--- src/rtl/qoi_stream_framer_if.sv ---
// qoi_stream_framer_if: chunk input and byte-stream output of the QOI framer.
// slave is the framer side, master is the producer/sink side.
interface qoi_stream_framer_if;
    logic [39:0] in_data;
    logic [2:0]  in_count;
    logic        in_last;
    logic        in_ready;
    logic [7:0]  out_byte;
    logic        out_valid;
    logic        out_ready;
    logic        out_last;

    modport slave (
        input  in_data, in_count, in_last, out_ready,
        output in_ready, out_byte, out_valid, out_last
    );

    modport master (
        output in_data, in_count, in_last, out_ready,
        input  in_ready, out_byte, out_valid, out_last
    );
endinterface

--- src/rtl/qoi_stream_framer.sv ---
// qoi_stream_framer: packs 0..5-byte chunks from qoi_core into a byte FIFO and
// emits one QOI file as a valid/ready byte stream.
// Macro QOI_FRAMER_HEADER_EN: when defined, the stream carries the 14-byte
// header and 8-byte end marker; when undefined, only raw body bytes are sent.
module qoi_stream_framer #(
    parameter int WIDTH      = 40,
    parameter int HEIGHT     = 30,
    parameter int CHANNELS   = 4,
    parameter int COLORSPACE = 0,
    parameter int FIFO_DEPTH = 16
) (
    input  logic                    clk,
    input  logic                    reset_n,
    input  logic                    start,
    qoi_stream_framer_if.slave      bus,
    output logic                    busy,
    output logic                    frame_done,
    output logic                    overflow,
    output logic [15:0]             byte_total
);
    localparam int AW = $clog2(FIFO_DEPTH);
    localparam logic [AW:0] DEPTH_C = (AW+1)'(FIFO_DEPTH);
    localparam logic [31:0] WIDTH_W  = 32'(WIDTH);
    localparam logic [31:0] HEIGHT_W = 32'(HEIGHT);
    localparam logic [7:0]  CHAN_B   = 8'(CHANNELS);
    localparam logic [7:0]  CSPACE_B = 8'(COLORSPACE);

    typedef enum logic [1:0] {S_IDLE, S_HEADER, S_BODY, S_TRAILER} state_t;

    state_t         state_reg, state_next;
    logic [3:0]     idx_reg, idx_next;
    logic [7:0]     fifo_mem [FIFO_DEPTH];
    logic [AW-1:0]  wr_ptr_reg, rd_ptr_reg;
    logic [AW:0]    occ_reg;
    logic           end_reg, overflow_reg, frame_done_reg;
    logic [15:0]    byte_total_reg;

    logic           out_valid_c, out_last_c, rd_en, xfer;
    logic [7:0]     out_byte_c;
    logic           in_phase, take_in, fits, wr_en, drop;
    logic [2:0]     cnt_c;
    logic [AW:0]    free_c;
    logic [7:0]     lane_byte [5];
    logic [AW-1:0]  lane_addr [5];

    function automatic logic [7:0] header_byte(input logic [3:0] i);
        logic [7:0] b;
        case (i)
            4'd0:    b = 8'h71;
            4'd1:    b = 8'h6F;
            4'd2:    b = 8'h69;
            4'd3:    b = 8'h66;
            4'd4:    b = WIDTH_W[31:24];
            4'd5:    b = WIDTH_W[23:16];
            4'd6:    b = WIDTH_W[15:8];
            4'd7:    b = WIDTH_W[7:0];
            4'd8:    b = HEIGHT_W[31:24];
            4'd9:    b = HEIGHT_W[23:16];
            4'd10:   b = HEIGHT_W[15:8];
            4'd11:   b = HEIGHT_W[7:0];
            4'd12:   b = CHAN_B;
            4'd13:   b = CSPACE_B;
            default: b = 8'h00;
        endcase
        return b;
    endfunction

    // Input acceptance: free space uses the registered occupancy only.
    assign free_c   = DEPTH_C - occ_reg;
    assign cnt_c    = (bus.in_count > 3'd5) ? 3'd5 : bus.in_count;
    assign in_phase = (state_reg == S_HEADER) || (state_reg == S_BODY);
    assign take_in  = in_phase && !end_reg;
    assign fits     = (AW+1)'(cnt_c) <= free_c;
    assign wr_en    = take_in && fits && (cnt_c != 3'd0);
    assign drop     = take_in && !fits;
    assign xfer     = out_valid_c && bus.out_ready;

    // Byte lanes of a chunk, MSB byte first, mapped onto consecutive FIFO slots.
    generate
        for (genvar gi = 0; gi < 5; gi++) begin : g_lane
            assign lane_byte[gi] = bus.in_data[39-8*gi -: 8];
            assign lane_addr[gi] = wr_ptr_reg + AW'(gi);
        end
    endgenerate

    // Next-state and stream output decode.
    always_comb begin
        state_next  = state_reg;
        idx_next    = idx_reg;
        out_valid_c = 1'b0;
        out_byte_c  = 8'h00;
        out_last_c  = 1'b0;
        rd_en       = 1'b0;
        case (state_reg)
            S_IDLE: begin
                if (start) begin
`ifdef QOI_FRAMER_HEADER_EN
                    state_next = S_HEADER;
`else
                    state_next = S_BODY;
`endif
                    idx_next = 4'd0;
                end
            end
            S_HEADER: begin
                out_valid_c = 1'b1;
                out_byte_c  = header_byte(idx_reg);
                if (bus.out_ready) begin
                    idx_next = idx_reg + 4'd1;
                    if (idx_reg == 4'd13) begin
                        state_next = S_BODY;
                        idx_next   = 4'd0;
                    end
                end
            end
            S_BODY: begin
                out_valid_c = (occ_reg != '0);
                out_byte_c  = (occ_reg != '0) ? fifo_mem[rd_ptr_reg] : 8'h00;
                rd_en       = out_valid_c && bus.out_ready;
`ifdef QOI_FRAMER_HEADER_EN
                if (end_reg && (occ_reg == '0)) begin
                    state_next = S_TRAILER;
                    idx_next   = 4'd0;
                end
`else
                // Without a trailer the final body byte itself closes the frame.
                out_last_c = end_reg && (occ_reg == (AW+1)'(1));
                if (end_reg && ((occ_reg == '0) ||
                                ((occ_reg == (AW+1)'(1)) && bus.out_ready)))
                    state_next = S_IDLE;
`endif
            end
            S_TRAILER: begin
                out_valid_c = 1'b1;
                out_byte_c  = (idx_reg == 4'd7) ? 8'h01 : 8'h00;
                out_last_c  = (idx_reg == 4'd7);
                if (bus.out_ready) begin
                    idx_next = idx_reg + 4'd1;
                    if (idx_reg == 4'd7)
                        state_next = S_IDLE;
                end
            end
        endcase
    end

    // Control state, FIFO pointers, occupancy and status registers.
    always_ff @(posedge clk) begin
        if (!reset_n) begin
            state_reg      <= S_IDLE;
            idx_reg        <= 4'd0;
            wr_ptr_reg     <= '0;
            rd_ptr_reg     <= '0;
            occ_reg        <= '0;
            end_reg        <= 1'b0;
            overflow_reg   <= 1'b0;
            frame_done_reg <= 1'b0;
            byte_total_reg <= 16'd0;
        end else begin
            state_reg      <= state_next;
            idx_reg        <= idx_next;
            frame_done_reg <= (state_reg != S_IDLE) && (state_next == S_IDLE);
            if (state_reg == S_IDLE) begin
                if (start) begin
                    byte_total_reg <= 16'd0;
                    overflow_reg   <= 1'b0;
                    end_reg        <= 1'b0;
                    wr_ptr_reg     <= '0;
                    rd_ptr_reg     <= '0;
                    occ_reg        <= '0;
                end
            end else begin
                if (xfer && (byte_total_reg != 16'hFFFF))
                    byte_total_reg <= byte_total_reg + 16'd1;
                if (wr_en)
                    wr_ptr_reg <= wr_ptr_reg + AW'(cnt_c);
                if (rd_en)
                    rd_ptr_reg <= rd_ptr_reg + AW'(1);
                occ_reg <= occ_reg + (AW+1)'(wr_en ? cnt_c : 3'd0) - (AW+1)'(rd_en);
                if (drop)
                    overflow_reg <= 1'b1;
                if (take_in && bus.in_last)
                    end_reg <= 1'b1;
            end
        end
    end

    // FIFO storage: up to five bytes land per cycle starting at the write pointer.
    always_ff @(posedge clk) begin
        for (int k = 0; k < 5; k++) begin
            if (wr_en && (3'(k) < cnt_c))
                fifo_mem[lane_addr[k]] <= lane_byte[k];
        end
    end

    assign bus.out_valid = out_valid_c;
    assign bus.out_byte  = out_byte_c;
    assign bus.out_last  = out_last_c;
    assign bus.in_ready  = in_phase && (free_c >= (AW+1)'(5));
    assign busy          = (state_reg != S_IDLE);
    assign frame_done    = frame_done_reg;
    assign overflow      = overflow_reg;
    assign byte_total    = byte_total_reg;
endmodule
--- src/flat_wrapper.sv ---
// flat-port wrapper written by rule: the top's interface ports become plain ports
module qoi_stream_framer_flat 
#(
    parameter int WIDTH      = 40,
    parameter int HEIGHT     = 30,
    parameter int CHANNELS   = 4,
    parameter int COLORSPACE = 0,
    parameter int FIFO_DEPTH = 16
)
  (clk, reset_n, start, busy, frame_done, overflow, byte_total, bus_in_data, bus_in_count, bus_in_last, bus_out_ready, bus_in_ready, bus_out_byte, bus_out_valid, bus_out_last);
  qoi_stream_framer_if bus_i ();
  input  logic clk;
  input  logic reset_n;
  input  logic start;
  output logic busy;
  output logic frame_done;
  output logic overflow;
  output logic [15:0] byte_total;
  input wire logic [$bits(bus_i.in_data)-1:0] bus_in_data;
  input wire logic [$bits(bus_i.in_count)-1:0] bus_in_count;
  input wire logic [$bits(bus_i.in_last)-1:0] bus_in_last;
  input wire logic [$bits(bus_i.out_ready)-1:0] bus_out_ready;
  output wire logic [$bits(bus_i.in_ready)-1:0] bus_in_ready;
  output wire logic [$bits(bus_i.out_byte)-1:0] bus_out_byte;
  output wire logic [$bits(bus_i.out_valid)-1:0] bus_out_valid;
  output wire logic [$bits(bus_i.out_last)-1:0] bus_out_last;
  assign bus_i.in_data = bus_in_data;
  assign bus_i.in_count = bus_in_count;
  assign bus_i.in_last = bus_in_last;
  assign bus_i.out_ready = bus_out_ready;
  assign bus_in_ready = bus_i.in_ready;
  assign bus_out_byte = bus_i.out_byte;
  assign bus_out_valid = bus_i.out_valid;
  assign bus_out_last = bus_i.out_last;
  qoi_stream_framer #(.WIDTH(WIDTH), .HEIGHT(HEIGHT), .CHANNELS(CHANNELS), .COLORSPACE(COLORSPACE), .FIFO_DEPTH(FIFO_DEPTH)) u_core (.clk(clk), .reset_n(reset_n), .start(start), .bus(bus_i), .busy(busy), .frame_done(frame_done), .overflow(overflow), .byte_total(byte_total));
endmodule
--- config.mk ---
export PLATFORM = ihp-sg13g2
export DESIGN_NAME = qoi_stream_framer_flat
export DESIGN_NICKNAME = d
export VERILOG_FILES = /design/src/rtl/qoi_stream_framer_if.sv /design/src/rtl/qoi_stream_framer.sv /design/src/flat_wrapper.sv
export SDC_FILE = /design/constraint.sdc
export NUM_CORES = 1
export LEC_CHECK = 0
export BUFFER_PORTS_ARGS = -buffer_cell sg13g2_buf_2
export CAP_MARGIN = 30
export CORE_ASPECT_RATIO = 1.4
export CORE_MARGIN = 18
export CORE_UTILIZATION = 50
export DETAILED_ROUTE_END_ITERATION = 16
export PLACE_DENSITY = 0.67
export SKIP_CTS_REPAIR_TIMING = 1
export SLEW_MARGIN = 40
export SYNTH_ARGS = -nofsm -noshare
export SYNTH_HDL_FRONTEND = slang
export SYNTH_SLANG_ARGS = --single-unit
--- constraint.sdc ---
create_clock -name clk -period 3.7 [get_ports clk]
set_input_delay 0.74 -clock clk [delete_from_list [all_inputs] [get_ports clk]]
set_output_delay 0.74 -clock clk [all_outputs]
set_load 0.05 [all_outputs]
; Word-level counts from Yosys, hierarchy flattened
; Memory sizes are Yosys's and may differ from the RTL's. A register that Yosys moved wholly into a read port is not among the register bits.
; Index checks and enable logic that the tools add are counted.
; W data, S select, Z words.
[word_totals]
reg_bits = 38
ramBits = 128
mem_bits_ro = 112
word_cells = 129
n_memories = 2
[mem_list]
columns = memory, words, word_bits, read_ports, rd_clocked_by_memory_dff, write_ports, line
row1 = u_core.fifo_mem, 16, 8, 1, 1, 5, qoi_stream_framer.sv:32  ; logic [7:0] fifo_mem [FIFO_DEPTH];
row2 = (name not given), 16, 7, 1, 1, 0, qoi_stream_framer.sv:48  ; case (i)
[classes]
n_addsub = 11
n_lt_le_gt_ge = 8
n_eq_ne = 10
n_mux = 48
reduce_logical = 41
[ops]
columns = op, count
row1 = $mux W16, 3
row2 = $mux W4, 12
row3 = $pmux W8 S3, 1
row4 = $logic_and A1 B1 Y1, 18
row5 = $mux W1, 17
row6 = $add A16 B1 Y16 const B, 1
row7 = $ne A16 B16 Y1 const B, 1
row8 = $add A4 B1 Y4 const B, 3
row9 = $mux W2, 6
row10 = $pmux W4 S3, 1
row11 = $reduce_bool A2 Y1, 6
row12 = $mux W5, 2
row13 = $reduce_and A2 Y1, 5
row14 = $add A4 B2 Y4 const B, 2
row15 = $mux W8, 1
row16 = $pmux W2 S4, 1
row17 = $lt A1 B3 Y1 const A, 2
row18 = $lt A2 B3 Y1 const A, 2
row19 = $mux W3, 2
row20 = $ne A2 B2 Y1 const B, 3
row21 = $reduce_bool A3 Y1, 2
row22 = $add A5 B5 Y5, 1
row23 = $eq A5 B1 Y1 const B, 1
row24 = $ge A5 B3 Y1 const B, 1
row25 = other kinds (19), 24

; Longest topological paths before layout
; Gate-level depths: netlist of run 1.
[depth]
word_depth = 9
mapped_depth = 16
depth_no_buf = 9

; Worst setup path after synthesis of run 1
; OpenSTA, ideal clock, no wires.
[synth_timing]
path_type = register to output
from = reg with a tool-made name
to = out bus_out_byte[7]
arrival_time_ns = 1.661
setup_slack_ns = 1.299
path_stages_with_launch = 7
cell_sequence = dfrbpq_1 buf_1 buf_1 buf_1 mux4_1 mux4_1 nor2b_1
[synth_lines]
columns = item, line
row1 = "end, declared", flat_wrapper.sv:24  ; output wire logic [$bits(bus_i.out_byte)-1:0] bus_out_byte;

==> impl_metrics.tcl, run 1 <==
set metrics [dict create \
    track_usage_pct 14.03 \
    dieArea_um2 76960 \
    numCtsBuffers 49 \
    p_int_mw 5.556 \
    ys_warn_count 1 \
    well_tap_count 0 \
    finalMaxSlewViolations 0 \
    avgRoutedWirePerCell_um 37.06 \
    synth_top_area_share_pct 29.87 \
    slew_headroom_pct 76.31 \
    grt_pass1_wl_um 119500 \
    vdd_drop_max_uv 5477 \
    fmax_mhz 317.4 \
    synth_most_common_cell "mux2_1" \
    endpoint_kind "flip-flop" \
    die_h_um 321.1 \
    via_per_inst 7.309 \
    ys_types 37 \
    setup_tns_ns 0 \
    clock-sinks 177 \
    min_period_ns 3.151 \
    final_nets 2264 \
    wirelength_um 82600 \
    power_frac_seq_pct 43.6 \
    drv_fanout 1 \
    design.portCount 78 \
    fin_crit_sh_pct 85.15 \
    clockPowerShare_pct 36.6 \
    clk_root_buffer_cell "buf_16" \
    swShare_pct 24.90 \
    synth.ff_latch_count 177 \
    cts_max_level 5 \
    hold_path.class "flip-flop to flip-flop" \
    clk_pin_slew_ns 0.02 \
    p_leak_nw 1800 \
    drt_iter0_drc 1415 \
    yosysSeqAreaShare_pct 29.87 \
    fin_skew_ns 0.006817 \
    path_max_fanout 8 \
    start_kind "primary input" \
    crit_type "primary input to flip-flop" \
    grt_max_degree 17 \
    avgSynthCellArea_um2 14.50 \
    largest_register_ffs 128 \
    areaGrowthSynthToFinish_pct 7.899 \
    yosys-top-cells-count "mux2_1 (182), dfrbpq_1 (177), a21oi_1 (166)" \
    start_util_pct 50.44 \
    drv_cap 0 \
    clkLatencyLatePin_ns 0.30 \
    overflow 0 \
    ant_nets 0 \
    num_vias 16290 \
    coreArea_um2 57560 \
    dp_hpwl_um 64500 \
    fillers 3316 \
    syn_area_um2 29030 \
    synthCells 2002 \
    drt_pass1_iterations 5 \
    cts_tree "done" \
    synth_flop_cell "dfrbpq_1" \
    fp.dieW_um 239.7 \
    io_buffer_count 77 \
    antenna_found_initial 0 \
    p_per_area_nw_per_um2 236.2 \
    drc 0 \
    rsz0062_at_grt "false" \
    violations "max-fanout violations" \
    status "finished with violations" \
    tightest_slew_ns 0.5941 \
    num_antenna_cells 0 \
    ys_top_cells_by_area "dfrbpq_1 (30%), mux2_1 (11%), a221oi_1 (8.2%), a21oi_1 (5.2%), mux4_1 (5.1%)" \
    cts_buffer_depth 3 \
    required_ns 3.87 \
    fin_util_pct 54.42 \
    yosysTopAreaCell "dfrbpq_1" \
    rows 75 \
    worstPathArrival_ns 3.32 \
    grt_pass1_vias 15100 \
    pwr-share-comb_pct 19.8 \
    gp_congestion 0.5915 \
    p_switching_mw 1.842 \
    drive_gt1_share_pct 7.133 \
    hold_viol_final 0 \
    setup_viol 0 \
]
[final timing paths]
| check | start | endpoint | slack [ns] | depth (start not counted) |
|---|---|---|---|---|
| setup / recovery | bus_in_count[2] | u_core.fifo_mem[1][0]$_DFFE_PP_ | 0.55 | 13 |
| hold / removal | u_core.fifo_mem[1][0]$_DFFE_PP_ | u_core.fifo_mem[1][0]$_DFFE_PP_ | 0.28 | 2 |
| setup reg to reg | u_core.occ_reg[0]$_SDFFE_PN0P_ | u_core.fifo_mem[1][0]$_DFFE_PP_ | 0.73 | 13 |
| hold reg to reg | u_core.fifo_mem[1][0]$_DFFE_PP_ | u_core.fifo_mem[1][0]$_DFFE_PP_ | 0.28 | 2 |
[worst max-delay path: stages]
cell and delay, ns:
buf_2 0.08, buf_1 0.14, nor2b_2 0.11, a22oi_1 0.16, nand4_1 0.36, buf_1 0.23, buf_1 0.16, buf_1 0.17
a221oi_1 0.46, and2_1 0.31, a21oi_1 0.11, a221oi_1 0.21, o21ai_1 0.10
[logic make-up after synthesis]
group | count (synthesis) | share of synthesized area (%)
compound gates | 517 | 19.79
xor+xnor | 5 | 0.2500
buf+inv | 435 | 14.66
flops | 177 | 29.87
mux | 221 | 16.49
other cells | 1 | 0.02500
simple gates | 646 | 18.91
[layout make-up]
type                       count  area [um2]  share of cell area (%)
inverter                     131       713.1                   2.276
clock inverter                15       81.65                  0.2606
sequential                   177        8671                   27.68
clock buffer                  49        2223                   7.095
timing repair buffer         291        2255                   7.200
tie                          177        1285                   4.101
multi-input combinational   1389       16100                   51.39
[through the flow]
step                worst slack, ns  power (mW)  std cells  instance area, um2  hold WS, ns
floorplan                     1.299       4.313       2178               30310       0.2620
global placement             0.4248       4.650       2165               29020       0.2729
detailed placement           0.3690       4.679       2165               29020       0.2774
CTS                          0.6851       7.387       2229               31330       0.2834
global route                 0.4159       7.645       2229               31330       0.2927
finish                       0.5494       7.400       2229               31330       0.2831
[power by group through the flow]
stage / Combinational (mW) / Clock (mW) / Sequential (mW)
global route: 1.59 / 2.81 / 3.25
global placement: 1.42 / 0 / 3.23
CTS: 1.45 / 2.72 / 3.22
finish: 1.47 / 2.71 / 3.22
floorplan: 1.19 / 0 / 3.12
detailed placement: 1.44 / 0 / 3.24
[cell usage in the layout (no fill, tap or decap), types with 3 or more instances in the layout]
master	Yosys	final
o21ai_1	137	137
a22oi_1	23	23
xnor2_1	4	4
nand3b_1	3	3
or4_1	3	3
buf_1	126	212
nor2_1	160	160
and3_1	10	10
and4_1	6	6
nand4_1	14	14
inv_1	131	146
a21oi_2	12	12
a21o_1	14	14
nand3_1	61	61
nand2_2	8	8
tiehi	1	177
and2_1	98	98
mux4_1	39	39
buf_16	6	49
dfrbpq_1	177	177
nor3_1	11	11
or2_1	9	9
nand2_1	148	148
mux2_1	182	182
buf_2	74	79
nand2b_1	83	83
and3_2	5	5
a21oi_1	166	166
a221oi_1	165	165
nor2b_1	21	21
[routing by layer]
metal   up-vias  GRT usage (%)  part of all wire, %  wire, um
Metal5        -        0.04033                 0.77       640
Metal4       77          3.234                   14     11590
Metal3     1223          19.56                   40     32740
Metal2     7577          35.49                   46     37630
Metal1     7414              -                    -         -
No activity file was read; power rests on OpenSTA's default activity.
==> inputs of run 2 (changes only) <==
Settings changed: CELL_PAD_IN_SITES_DETAIL_PLACEMENT set to 1, CELL_PAD_IN_SITES_GLOBAL_PLACEMENT set to 2, CORE_UTILIZATION 50 to 42, HOLD_SLACK_MARGIN set to 0.15, PLACE_DENSITY 0.67 to not set, PLACE_DENSITY_LB_ADDON set to 0.1.
Clock period 3.7 ns to 2.9 ns, I/O delays scaled along.
==> impl_metrics.tcl, run 2 (synthesis gave the netlist of run 1 again) <==
set metrics [dict create \
    path_buf_inv 6 \
    crit_chain "buf_1, and2_1, a22oi_1, nand4_1, buf_1, buf_1, buf_1, a221oi_1, buf_2, a221oi_1, and3_1, buf_1, a221oi_1" \
    finalMaxSlewViolations 0 \
    wl_metal3_um 39230 \
    cp_top_family "buffers and inverters" \
    cpMaxStageDelayCell "a221oi_1" \
    clk_pin_slew_ns 0.02 \
    min_delay_path_depth 2 \
    final_nets 2299 \
    via_per_inst 7.108 \
    endpoint_kind "flip-flop" \
    rsz0062_at_grt "false" \
    drt_iter0_drc 1411 \
    worstHoldStart "u_core.byte_total[12]$_SDFFE_PN0P_" \
    crit_type "flip-flop to flip-flop" \
    r2r-start "u_core.occ_reg[1]$_SDFFE_PN0P_" \
    clock-sinks 177 \
    design.portCount 78 \
    path_max_fanout 8 \
    p_per_area_nw_per_um2 303.2 \
    hold_viol_final 0 \
    fin_util_pct 46.06 \
    avgRoutedWirePerCell_um 42.21 \
    p_switching_mw 2.489 \
    grt_pass1_wl_um 134100 \
    fin_skew_ns 0.01892 \
    status "finished with violations" \
    drv_cap 0 \
    cts_buffer_depth 3 \
    numCtsBuffers 49 \
    layout_commonest_cell "buf_1" \
    placed_cell_area_um2 29330 \
    tightest_slew_ns 0.5343 \
    gr-usage-metal2_pct 34.74 \
    fillers 4890 \
    holdPathEnd "u_core.byte_total[12]$_SDFFE_PN0P_" \
    num_vias 16090 \
    slew_headroom_pct 78.69 \
    coreArea_um2 68740 \
    min_period_ns 2.615 \
    hold_path.class "flip-flop to flip-flop" \
    dieArea_um2 89620 \
    ff2ff_setup_slack_ns 0.29 \
    grt_max_degree 17 \
    power_frac_seq_pct 42.9 \
    p_leak_nw 2280 \
    num_antenna_cells 0 \
    violations "max-fanout violations" \
    vdd_drop_max_uv 22920 \
    cts_tree "done" \
    metal3_usage_pct 20.29 \
    clk_root_buffer_cell "buf_16" \
    critPathMaxStageDelay_ns 0.29 \
    well_tap_count 0 \
    start_kind "flip-flop" \
    drive_gt1_share_pct 7.862 \
    worst_r2r_endpoint "u_core.fifo_mem[15][2]$_DFFE_PP_" \
    crit_top_cell "buf_1" \
    wirelength_um 95570 \
    overflow 0 \
    fin_crit_sh_pct 90.16 \
    cts_max_level 5 \
    rr_worst_depth 13 \
    gp_congestion 0.5745 \
    dp_slack_ns -0.2260 \
    fp.dieW_um 258.2 \
    antenna_found_initial 0 \
    pwr-share-comb_pct 20.7 \
    drt_pass1_iterations 5 \
    grtUsagemetal4_pct 1.546 \
    drc 0 \
    swShare_pct 25.92 \
    ant_nets 0 \
    track_usage_pct 13.79 \
    largest_register_ffs 128 \
    rows 82 \
    final_cell_mix "buf_1 (229), mux2_1 (182), dfrbpq_1 (177), tiehi (177)" \
    grt-busiest-layer "Metal2" \
    drv_fanout 1 \
    clkLatencyLatePin_ns 0.31 \
    required_ns 3.05 \
    grt_pass1_vias 15950 \
    hold_ws_ns 0.2951 \
    p_int_mw 7.110 \
    setup_viol 0 \
    areaGrowthSynthToFinish_pct 9.062 \
    fmax_mhz 382.4 \
    worstPathArrival_ns 2.76 \
    metal2Wirelength_um 48380 \
    setup_slack_ns 0.2852 \
    clockPowerShare_pct 36.3 \
    die_h_um 347.1 \
    dp_hpwl_um 74960 \
    start_util_pct 42.24 \
    wl_metal4_um 7791 \
    finalInstanceArea_um2 31660 \
    io_buffer_count 77 \
]
## run 2: worst max-delay path by stage
| stage | from | end | slack (ns) | depth (start not counted) |
|---|---|---|---|---|
| 3_3_place_gp | bus_in_count[1] | u_core.fifo_mem[3][6]$_DFFE_PP_ | -0.18 | 11 |
| 2_1_floorplan | flip-flop | bus_out_byte[7] | 0.66 | 6 |
| 6_report | u_core.occ_reg[1]$_SDFFE_PN0P_ | u_core.fifo_mem[15][2]$_DFFE_PP_ | 0.29 | 13 |
| 5_1_grt | u_core.occ_reg[0]$_SDFFE_PN0P_ | u_core.fifo_mem[1][4]$_DFFE_PP_ | 0.12 | 14 |
| 3_5_place_dp | bus_in_count[2] | u_core.fifo_mem[3][6]$_DFFE_PP_ | -0.23 | 11 |
| 4_1_cts | u_core.occ_reg[0]$_SDFFE_PN0P_ | u_core.fifo_mem[3][6]$_DFFE_PP_ | 0.002 | 12 |
## run 2: power groups by stage
stage / clock (mW) / combinational, mW / sequential, mW
2_1_floorplan: 0 / 1.52 / 3.98
3_3_place_gp: 0 / 1.92 / 4.14
3_5_place_dp: 0 / 1.95 / 4.15
4_1_cts: 3.51 / 1.97 / 4.12
5_1_grt: 3.63 / 2.15 / 4.16
6_report: 3.49 / 1.99 / 4.12
## run 2: per-stage QoR
stage	power, mW	setup TNS (ns)	cells
finish	9.601	0	2264
global route	9.938	0	2264
CTS	9.597	0	2261
detailed placement	6.099	-2.296	2197
global placement	6.059	-1.440	2197
floorplan	5.503	0	2178
## run 2: area by class of cell
type	instances	area, um2	area share (%)
flip-flops and latches	177	8671	27.39
multi-input cells	1389	16100	50.86
repair buffers	326	2587	8.171
inverters	131	713.1	2.252
tie cells	177	1285	4.057
clock inverters	15	81.65	0.2579
clock buffers	49	2223	7.020
## run 2: routing by layer
metal,up-vias,part of all wire (%)
Metal1,7483,-
Metal2,7800,51
Metal3,791,41
Metal4,18,8.2
Metal5,-,0.18
## run 2: tightest hold or removal path: cells and delay by family (launching register included)
family	cells	cell delay [ns]
AOI/OAI and AO/OA	1	0.04
DFF	1	0.18
buffers and inverters	1	0.03
